$ cat config.mk
export PLATFORM = ihp-sg13g2
export DESIGN_NAME = interval_timer_flat
export DESIGN_NICKNAME = d
export VERILOG_FILES = /design/src/rtl/interval_timer_pkg.sv /design/src/rtl/interval_timer_if.sv /design/src/rtl/interval_timer_time_param_regs.sv /design/src/rtl/interval_timer.sv /design/src/flat_wrapper.sv
export SDC_FILE = /design/constraint.sdc
export NUM_CORES = 1
export LEC_CHECK = 0
export BUFFER_PORTS_ARGS = -buffer_cell sg13g2_buf_1
export CAP_MARGIN = 10
export CELL_PAD_IN_SITES_DETAIL_PLACEMENT = 1
export CELL_PAD_IN_SITES_GLOBAL_PLACEMENT = 2
export CORE_UTILIZATION = 41
export CTS_BUF_LIST = sg13g2_buf_8
export DETAILED_ROUTE_END_ITERATION = 10
export GPL_ROUTABILITY_DRIVEN = 1
export PLACE_DENSITY = 0.91
export SYNTH_ARGS = -nofsm -noshare
export SYNTH_HDL_FRONTEND = slang
export SYNTH_SLANG_ARGS = --single-unit
$ cat constraint.sdc
create_clock -name clk -period 2.85 [get_ports clk]
set_clock_uncertainty 0.15 [all_clocks]
set_input_delay 0.285 -clock clk [delete_from_list [all_inputs] [get_ports clk]]
set_output_delay 0.285 -clock clk [all_outputs]
set_load 0.01 [all_outputs]
$ cat src/rtl/interval_timer_pkg.sv
// Shared definitions for the interval timer and the traffic-light controller:
// interval select codes, default durations, the countdown state type and a
// helper that folds the reserved interval code onto the base interval.
package interval_timer_pkg;

    // Duration select codes; 2'b11 is reserved and behaves as base.
    typedef enum logic [1:0] {
        BASE_ADD = 2'b00,
        EXT_ADD  = 2'b01,
        YEL_ADD  = 2'b10,
        RSVD_ADD = 2'b11
    } interval_code_t;

    // Default durations in seconds (reset values and zero-substitutes).
    localparam int BASE_DEFAULT_S = 6;
    localparam int EXT_DEFAULT_S  = 3;
    localparam int YEL_DEFAULT_S  = 2;

    // Number of programmable duration registers.
    localparam int NUM_PARAMS = 3;

    // Countdown state: idle or counting.
    typedef enum logic {
        ST_IDLE  = 1'b0,
        ST_COUNT = 1'b1
    } timer_state_t;

    // Map the reserved code onto base so the selector only sees 00/01/10.
    function automatic logic [1:0] effective_interval(input logic [1:0] code);
        logic [1:0] result;
        result = code;
        if (code == 2'(RSVD_ADD)) begin
            result = 2'(BASE_ADD);
        end
        return result;
    endfunction

endpackage

$ cat src/rtl/interval_timer_if.sv
// Bundle of control, programming and status signals between the controller
// side (master) and the interval timer (slave).
interface interval_timer_if #(
    parameter int WIDTH = 4
);
    logic             one_hz_enable;
    logic             start_timer;
    logic [1:0]       interval;
    logic             prog_write;
    logic [1:0]       param_sel;
    logic [WIDTH-1:0] time_value;
    logic             expired;
    logic [WIDTH-1:0] remaining;
    logic             running;

    modport master (
        output one_hz_enable,
        output start_timer,
        output interval,
        output prog_write,
        output param_sel,
        output time_value,
        input  expired,
        input  remaining,
        input  running
    );

    modport slave (
        input  one_hz_enable,
        input  start_timer,
        input  interval,
        input  prog_write,
        input  param_sel,
        input  time_value,
        output expired,
        output remaining,
        output running
    );
endinterface

$ cat src/rtl/interval_timer_time_param_regs.sv
// Three programmable duration registers (base, extended, yellow) with
// zero-to-default substitution on write, plus a selector that returns the
// duration for the requested interval, forwarding a same-edge write.
module time_param_regs
    import interval_timer_pkg::*;
#(
    parameter int WIDTH        = 4,
    parameter int BASE_DEFAULT = BASE_DEFAULT_S,
    parameter int EXT_DEFAULT  = EXT_DEFAULT_S,
    parameter int YEL_DEFAULT  = YEL_DEFAULT_S
) (
    input  logic             clk,
    input  logic             rst,
    input  logic             prog_write,
    input  logic [1:0]       param_sel,
    input  logic [WIDTH-1:0] time_value,
    input  logic [1:0]       interval,
    output logic [WIDTH-1:0] sel_value
);

    logic [WIDTH-1:0] param_value [NUM_PARAMS];
    logic [WIDTH-1:0] write_value [NUM_PARAMS];
    logic [1:0]       eff_sel;
    logic             bypass;

    genvar gi;
    generate
        for (gi = 0; gi < NUM_PARAMS; gi++) begin : g_param
            localparam int DEF_INT = (gi == 0) ? BASE_DEFAULT :
                                     (gi == 1) ? EXT_DEFAULT  : YEL_DEFAULT;
            localparam logic [WIDTH-1:0] DEF = WIDTH'(DEF_INT);

            logic [WIDTH-1:0] value_reg;

            // A zero duration is meaningless, so it falls back to the default.
            assign write_value[gi] = (time_value == '0) ? DEF : time_value;
            assign param_value[gi] = value_reg;

            // Duration register: reset to default, written when selected.
            always_ff @(posedge clk or posedge rst) begin
                if (rst) begin
                    value_reg <= DEF;
                end else if (prog_write && (param_sel == 2'(gi))) begin
                    value_reg <= write_value[gi];
                end
            end
        end
    endgenerate

    assign eff_sel = effective_interval(interval);
    assign bypass  = prog_write && (param_sel == eff_sel);

    // Select the requested duration; a coincident write to it wins.
    always_comb begin
        sel_value = param_value[0];
        case (eff_sel)
            2'(EXT_ADD): sel_value = bypass ? write_value[1] : param_value[1];
            2'(YEL_ADD): sel_value = bypass ? write_value[2] : param_value[2];
            default:     sel_value = bypass ? write_value[0] : param_value[0];
        endcase
    end

endmodule

$ cat src/rtl/interval_timer.sv
// Countdown timer feeding the traffic-light controller. Loads the selected
// duration on start_timer, decrements once per one_hz_enable tick and emits
// a single-cycle expired pulse when the count reaches zero.
module interval_timer
    import interval_timer_pkg::*;
#(
    parameter int WIDTH        = 4,
    parameter int BASE_DEFAULT = BASE_DEFAULT_S,
    parameter int EXT_DEFAULT  = EXT_DEFAULT_S,
    parameter int YEL_DEFAULT  = YEL_DEFAULT_S
) (
    input  logic              clk,
    input  logic              rst,
    interval_timer_if.slave   bus
);

    timer_state_t     state_reg;
    logic [WIDTH-1:0] remaining_reg;
    logic             expired_reg;
    logic [WIDTH-1:0] sel_value;

    time_param_regs #(
        .WIDTH        (WIDTH),
        .BASE_DEFAULT (BASE_DEFAULT),
        .EXT_DEFAULT  (EXT_DEFAULT),
        .YEL_DEFAULT  (YEL_DEFAULT)
    ) u_params (
        .clk        (clk),
        .rst        (rst),
        .prog_write (bus.prog_write),
        .param_sel  (bus.param_sel),
        .time_value (bus.time_value),
        .interval   (bus.interval),
        .sel_value  (sel_value)
    );

    // Countdown FSM: start restarts unconditionally and swallows a coincident
    // tick; the final tick clears the counter and raises expired for one cycle.
    always_ff @(posedge clk or posedge rst) begin
        if (rst) begin
            state_reg     <= ST_IDLE;
            remaining_reg <= '0;
            expired_reg   <= 1'b0;
        end else begin
            expired_reg <= 1'b0;
            if (bus.start_timer) begin
                remaining_reg <= sel_value;
                state_reg     <= ST_COUNT;
            end else if ((state_reg == ST_COUNT) && bus.one_hz_enable) begin
                if (remaining_reg > WIDTH'(1)) begin
                    remaining_reg <= remaining_reg - WIDTH'(1);
                end else begin
                    remaining_reg <= '0;
                    state_reg     <= ST_IDLE;
                    expired_reg   <= 1'b1;
                end
            end
        end
    end

    assign bus.remaining = remaining_reg;
    assign bus.running   = (state_reg == ST_COUNT);
    assign bus.expired   = expired_reg;

endmodule

$ cat src/flat_wrapper.sv
// flat-port wrapper written by rule: the top's interface ports become plain ports
module interval_timer_flat import interval_timer_pkg::*;
#(
    parameter int WIDTH        = 4,
    parameter int BASE_DEFAULT = BASE_DEFAULT_S,
    parameter int EXT_DEFAULT  = EXT_DEFAULT_S,
    parameter int YEL_DEFAULT  = YEL_DEFAULT_S
)
  (clk, rst, bus_one_hz_enable, bus_start_timer, bus_interval, bus_prog_write, bus_param_sel, bus_time_value, bus_expired, bus_remaining, bus_running);
  interval_timer_if #(.WIDTH(WIDTH)) bus_i ();
  input  logic clk;
  input  logic rst;
  input wire logic [$bits(bus_i.one_hz_enable)-1:0] bus_one_hz_enable;
  input wire logic [$bits(bus_i.start_timer)-1:0] bus_start_timer;
  input wire logic [$bits(bus_i.interval)-1:0] bus_interval;
  input wire logic [$bits(bus_i.prog_write)-1:0] bus_prog_write;
  input wire logic [$bits(bus_i.param_sel)-1:0] bus_param_sel;
  input wire logic [$bits(bus_i.time_value)-1:0] bus_time_value;
  output wire logic [$bits(bus_i.expired)-1:0] bus_expired;
  output wire logic [$bits(bus_i.remaining)-1:0] bus_remaining;
  output wire logic [$bits(bus_i.running)-1:0] bus_running;
  assign bus_i.one_hz_enable = bus_one_hz_enable;
  assign bus_i.start_timer = bus_start_timer;
  assign bus_i.interval = bus_interval;
  assign bus_i.prog_write = bus_prog_write;
  assign bus_i.param_sel = bus_param_sel;
  assign bus_i.time_value = bus_time_value;
  assign bus_expired = bus_i.expired;
  assign bus_remaining = bus_i.remaining;
  assign bus_running = bus_i.running;
  interval_timer #(.WIDTH(WIDTH), .BASE_DEFAULT(BASE_DEFAULT), .EXT_DEFAULT(EXT_DEFAULT), .YEL_DEFAULT(YEL_DEFAULT)) u_core (.clk(clk), .rst(rst), .bus(bus_i));
endmodule
==> results by group, run 1 <==
Worst setup path
  – Startpoint types: input pin
  – RR Endpoint: u_core.bus.remaining[1]
  – Crit Path Category: input pin to flip-flop
  – Reg2Reg Depth: 5
  – Endpoint class of the critical path: flip-flop
  – R2R Path Start: u_core.bus.running
  – WP data required: 2.72 ns
  – Critical path arrival: 1.18 ns
  – CP max FO: 7
  – Reg2reg setup slack: 1.77 ns

Worst hold path
  – Hold path start: u_core.u_params.g_param[1].value_reg[1]
  – Hold EP: u_core.u_params.g_param[1].value_reg[1]
  – Worst Hold Depth: 2
  – Min-delay worst type: flip-flop to flip-flop

Placed design
  – IO Port Bufs: 18
  – Final GP Congestion: 0.454
  – HPWL after DPL: 2600 µm
  – Dpl ws: 1.40 ns

Route
  – 1st-pass router iterations: 4
  – Metal4 wire len: 32 µm
  – Wire length on Metal2: 1890 µm
  – Final WL: 3260 µm
  – WL/cell: 26.1 µm
  – Metal3 wire length: 1330 µm
  – Via total after detailed routing: 783
  – Vias per cell: 6.26
  – Drt drc: 0
  – Final ANT Viol Nets: 0
  – DRT iter0 DRCs: 47

Floorplanning
  – Die Wd: 101 µm
  – Die Y: 101 µm
  – Tap Count: 0
  – Row count: 16
  – CORE AREA: 3950 µm²
  – # IOs: 19
  – Initial core utilization: 44.7%
  – Die ar.: 10100 µm²

Finish
  – Max FFs per register: 12
  – Nets: 138
  – Proportion of layout cells with a drive suffix above 1: 5.60%
  – Area Overhead vs Synth: 14.7%
  – # diodes: 0

CTS
  – Worst skew pair latency: 0.14 ns
  – Postcts setup bufs: 0
  – CTS sink cnt: 18
  – Total CTS buffers: 5
  – Root buffer cell: buf_8
  – # H-tree levels: 2
  – CTS tree: built
  – CTS Hold Bufs: 0
  – Number of gates resized after CTS: 0
  – CTS clock-pin slew for the worst setup and hold paths: 0.02 ns
  – Longest Clk Path Bufs: 2

Power and ir drop
  – NetSw: 136 µW
  – Worst vdd ir: 0.00219 V
  – Sw Share: 19.1%
  – Sequential Power Share: 58.6%
  – Power density over cell area: 352 nW/µm²
  – Static Leakage: 0.119 µW
  – Clock power share: 27.8%
  – Internal: 576 µW
  – Comb pwr share: 13.6%

Global routing
  – GRT Total Usage: 4.86%
  – Antenna violations before repair: 0
  – First-pass GRT wire length: 5240 µm
  – Largest net degree at the start of global routing: 9
  – Vias in the first global route: 832
  – Total grt overflow: 0

Job
  – Max Cap Viol: 0

Synthesis
  – Most common cell in the netlist: dfrbpq_1
  – Register bit total from synthesis: 18
  – Synth area leaders: dfrbpq_1 (50%), mux2_1 (12%), nor2_1 (4.1%)
  – Syn Inst Count: 100
  – Syn Area/Cell: 17.7 µm²
  – Yosys warning total: 1
  – Synth cell types: 22
  – Synth cell count leaders: dfrbpq_1 (18), mux2_1 (12), nor2_1 (10)
  – Syn nets: 113
  – Sequential-to-total area share from yosys stat: 50.0%
  – Area leader, netlist: dfrbpq_1
  – Synth Flop Type: dfrbpq_1
  – Post-Syn Area: 1770 µm²
  – Yosys top cell area share: 50.0%

STA
  – Fin. max-slew vios: 0
  – Hold Violations, Final: 0
  – Tcrit/Tclk final: 45.9%
  – Max Freq: 765 MHz
  – Setup Total Neg Slack: 0 ns
  – Final setup fails: 0
  – Worst slew margin: 87.3%
  – Worst-Margin Slew: 0.319 ns
  – Pins over their fanout limit: 0
  – Final Critical Period: 1.31 ns
  – PnR worst setup slack: 1.54 ns
  – Unrepaired setup endpoints after global routing: false

Outcome
  – Status: completed
==> per-layer routing <==
metal   up-vias  share of wire (%)  track usage (%)
Metal5        -                  0                0
Metal4        0               0.98                0
Metal3        8                 41             7.24
Metal2      349                 58             12.9
Metal1      426                  -                -
==> per-stage QoR <==
step / area, µm² / power [µW] / hold WS, ns / utilization, % / cells
CTS: 2020 / 718 / 0.142 / 51.3 / 125
detailed placement: 1900 / 517 / 0.134 / 48.0 / 118
floorplan: 1770 / 481 / 0.113 / - / 100
global route: 2020 / 743 / 0.157 / 51.3 / 125
finish: 2020 / 712 / 0.142 / 51.3 / 125
global placement: 1900 / 513 / 0.126 / 48.0 / 118
==> cell type report <==
type	instances	area [µm²]
Fill cell	274	1920
Clock buffer	5	118
Multi-Input combinational cell	75	842
Sequential cell	18	882
Clock inverter	2	10.9
Inverter	5	27.2
Timing Repair Buffer	20	145
==> worst max-delay path by stage <==
stage | cells after the start | from | to
floorplan | 5 | bus_interval[0] | u_core.bus.remaining[3]
global placement | 6 | bus_interval[0] | u_core.bus.remaining[3]
detailed placement | 6 | bus_interval[0] | u_core.bus.remaining[3]
CTS | 6 | bus_interval[0] | u_core.bus.remaining[3]
global route | 6 | bus_interval[0] | u_core.bus.remaining[2]
finish | 6 | bus_interval[0] | u_core.bus.remaining[3]
==> power by group through the flow <==
stage | combinational, µW | sequential (µW) | clock (µW)
6_report | 97.1 | 417 | 198
5_1_grt | 110 | 421 | 212
4_1_cts | 98.7 | 417 | 202
3_3_place_gp | 93.9 | 419 | 0
2_1_floorplan | 64.1 | 417 | 0
3_5_place_dp | 98.1 | 419 | 0
==> cell families after synthesis <==
logic type	share of synthesized area (%)
compound gates	12.0
mux	14.5
flops	50.0
buf+inv	2.36
xor+xnor	0.822
simple gates	20.4
==> cell usage in the layout, fill, tap and decap left out, types with 2 or more instances in the layout <==
master,n
a21o_1,3
a21oi_1,4
a221oi_1,3
a22oi_1,2
buf_1,20
buf_8,5
dfrbpq_1,18
inv_1,7
mux2_1,12
nand2_1,7
nand2b_1,3
nor2_1,10
nor2b_1,4
nor3_1,8
nor4_1,3
o21ai_1,8
or2_1,2
==> critical path, cell delays in order <==
cell      delay [ns]
buf_1           0.13
nor2b_2         0.21
a221oi_1        0.11
nand2b_2        0.17
mux2_1          0.15
a21o_1          0.11
(Power assumes the default switching activity.)
==> inputs of run 2 (changes only) <==
--- a/config.mk
+++ b/config.mk
@@ -9,11 +9,11 @@
 export CAP_MARGIN = 10
 export CELL_PAD_IN_SITES_DETAIL_PLACEMENT = 1
 export CELL_PAD_IN_SITES_GLOBAL_PLACEMENT = 2
-export CORE_UTILIZATION = 41
+export CORE_UTILIZATION = 38
 export CTS_BUF_LIST = sg13g2_buf_8
 export DETAILED_ROUTE_END_ITERATION = 10
 export GPL_ROUTABILITY_DRIVEN = 1
-export PLACE_DENSITY = 0.91
+export PLACE_DENSITY = 0.85
 export SYNTH_ARGS = -nofsm -noshare
 export SYNTH_HDL_FRONTEND = slang
 export SYNTH_SLANG_ARGS = --single-unit
==> constraint.sdc (replaced) <==
create_clock -name clk -period 1.3 [get_ports clk]
set_clock_uncertainty 0.15 [all_clocks]
set_input_delay 0.13 -clock clk [delete_from_list [all_inputs] [get_ports clk]]
set_output_delay 0.13 -clock clk [all_outputs]
set_load 0.01 [all_outputs]
==> run 2 against run 1 <==
  * Critical path type unchanged
  * Critical endpoint is now u_core.bus.remaining[2]
  * Flip-flop and latch count unchanged
  * Core utilization decreased by 4.2 points
  * Global-route usage down 0.25 points
  * Setup slack worse by 1.3 ns
  * Die area increased by 5.1%
  * Register-to-register slack lost 1.6 ns
  * Worst hold slack lost 0.088 ns
  * Largest power group unchanged
  * Via count up 4.0%
  * Routed wire length increased by 0.31%
  * Final cell count up 2.4%
  * First-iteration DRC count rose by 2.1%
  * Power grew 120%
==> results by group, run 2 (synthesis results as in run 1) <==
Outcome
  – Status: completed

Route
  – Drt drc: 0
  – Metal3 wire length: 1470 µm
  – Final WL: 3270 µm
  – DRT iter0 DRCs: 48
  – Wire length on Metal2: 1770 µm
  – Vias per cell: 6.36
  – Via total after detailed routing: 814
  – Metal4 wire len: 26 µm
  – WL/cell: 25.5 µm
  – Final ANT Viol Nets: 0
  – 1st-pass router iterations: 4

CTS
  – Postcts setup bufs: 0
  – CTS sink cnt: 18
  – Number of gates resized after CTS: 0
  – # H-tree levels: 2
  – Longest Clk Path Bufs: 2
  – Worst skew pair latency: 0.14 ns
  – CTS clock-pin slew for the worst setup and hold paths: 0.03 ns
  – Total CTS buffers: 5
  – Root buffer cell: buf_8
  – CTS Hold Bufs: 0
  – CTS tree: built

Floorplanning
  – Tap Count: 0
  – Die Y: 103 µm
  – Die ar.: 10600 µm²
  – Initial core utilization: 40.6%
  – Row count: 17
  – Die Wd: 103 µm
  – CORE AREA: 4350 µm²
  – # IOs: 19

Power and ir drop
  – Static Leakage: 0.140 µW
  – Worst vdd ir: 0.00661 V
  – Power density over cell area: 768 nW/µm²

STA
  – Fin Hold WS: 0.0533 ns
  – Hold Violations, Final: 0
  – Worst-Margin Slew: 0.262 ns
  – Worst slew margin: 89.5%
  – Unrepaired setup endpoints after global routing: false
  – Final setup fails: 0
  – Fin. max-slew vios: 0
  – Final Critical Period: 1.08 ns
  – Pins over their fanout limit: 0
  – Max Freq: 926 MHz
  – Setup Total Neg Slack: 0 ns
  – Tcrit/Tclk final: 83.1%

Finish
  – Filler cells: 310
  – # diodes: 0
  – Nets: 141
  – Proportion of layout cells with a drive suffix above 1: 5.47%
  – Area Overhead vs Synth: 15.9%
  – Max FFs per register: 12
  – Storage cell area: 882 µm²
  – Most frequent cells in the layout: buf_1 (23), dfrbpq_1 (18), mux2_1 (12)
  – Leading cell type in the layout, fill and taps excluded: buf_1
  – Area of the multi-input gates: 842 µm²

Global routing
  – Metal2 Resource Use GR: 11.6%
  – Largest net degree at the start of global routing: 9
  – Total grt overflow: 0
  – Routing usage on Metal4: 0%
  – GR Layer Usage Metal3: 7.37%
  – First-pass GRT wire length: 5230 µm
  – GRT Total Usage: 4.61%
  – Antenna violations before repair: 0
  – Vias in the first global route: 893
  – GR peak layer: Metal2

Worst setup path
  – Ordered cell list for the critical path: buf_1 > nor2b_2 > a221oi_1 > nand2b_2 > mux2_1 > mux2_1
  – Bufs and invs on worst path: 1
  – Cell mode on critical path: mux2_1
  – Crit Path Category: input pin to flip-flop
  – Largest stage delay, worst path: 0.17 ns
  – Endpoint class of the critical path: flip-flop
  – CP top delay family: simple AND/OR/NAND/NOR gates
  – WP data required: 1.17 ns
  – R2R Path Start: u_core.bus.running
  – Startpoint types: input pin
  – CP startpoint: bus_interval[0]
  – CP max FO: 6
  – Critical path's slowest cell: nand2b_2
  – Critical path arrival: 0.95 ns

Placed design
  – HPWL after DPL: 2540 µm
  – Final GP Congestion: 0.463
  – IO Port Bufs: 18

Worst hold path
  – Min-delay worst type: input pin to flip-flop
  – Hold path start: bus_one_hz_enable

Job
  – Max Cap Viol: 0
run 2: cell types whose count changed in the layout (fill, tap and decap cells not counted), sizes merged:
cell	previous run	this run
buf	25	28
run 2: where the power goes:
| part | internal (µW) | switching, µW |
|---|---|---|
| logic | 108 | 104 |
| clock network | 288 | 156 |
| registers | 868 | 48.1 |
| total | 1260 | 307 |
run 2: layer usage:
layer	share of wire (%)	up-vias
Metal3	45	6
Metal5	0	-
Metal1	-	430
Metal4	0.80	0
Metal2	54	378
run 2: path summary, 6_finish.rpt:
path | endpoint | slack [ns] | depth (start not counted)
min reg2reg | u_core.u_params.g_param[1].value_reg[1] | 0.15 | 2
min | u_core.bus.expired | 0.05 | 3
max in group asynchronous | u_core.u_params.g_param[0].value_reg[3] | 0.61 | 3
max reg2reg | u_core.bus.remaining[2] | 0.22 | 5
min in group asynchronous | u_core.u_params.g_param[0].value_reg[1] | 0.09 | 2
max | u_core.bus.remaining[2] | 0.22 | 6
run 2: cell type report:
type | count | area share [%]
multi-input combinational | 75 | 41.1
clock inverter | 2 | 0.532
timing repair buffer | 23 | 8.16
inverter | 5 | 1.33
sequential | 18 | 43.1
clock buffer | 5 | 5.76
run 2: through the flow:
| step | total power, µW | worst slack (ns) | util (%) | cell area [µm²] | cells |
|---|---|---|---|---|---|
| 6_report | 1570 | 0.220 | 47.1 | 2050 | 128 |
| 3_5_place_dp | 1140 | 0.0781 | 44.1 | 1920 | 121 |
| 3_3_place_gp | 1130 | 0.0945 | 44.1 | 1920 | 121 |
| 4_1_cts | 1590 | 0.212 | 47.1 | 2050 | 128 |
| 5_1_grt | 1640 | 0.108 | 47.1 | 2050 | 128 |
| 2_1_floorplan | 1050 | 0.264 | - | 1770 | 100 |
run 2: worst min-delay path, stage by stage:
cell	delay, ns
buf_1	0.05
nand2_1	0.06
nor4_1	0.06
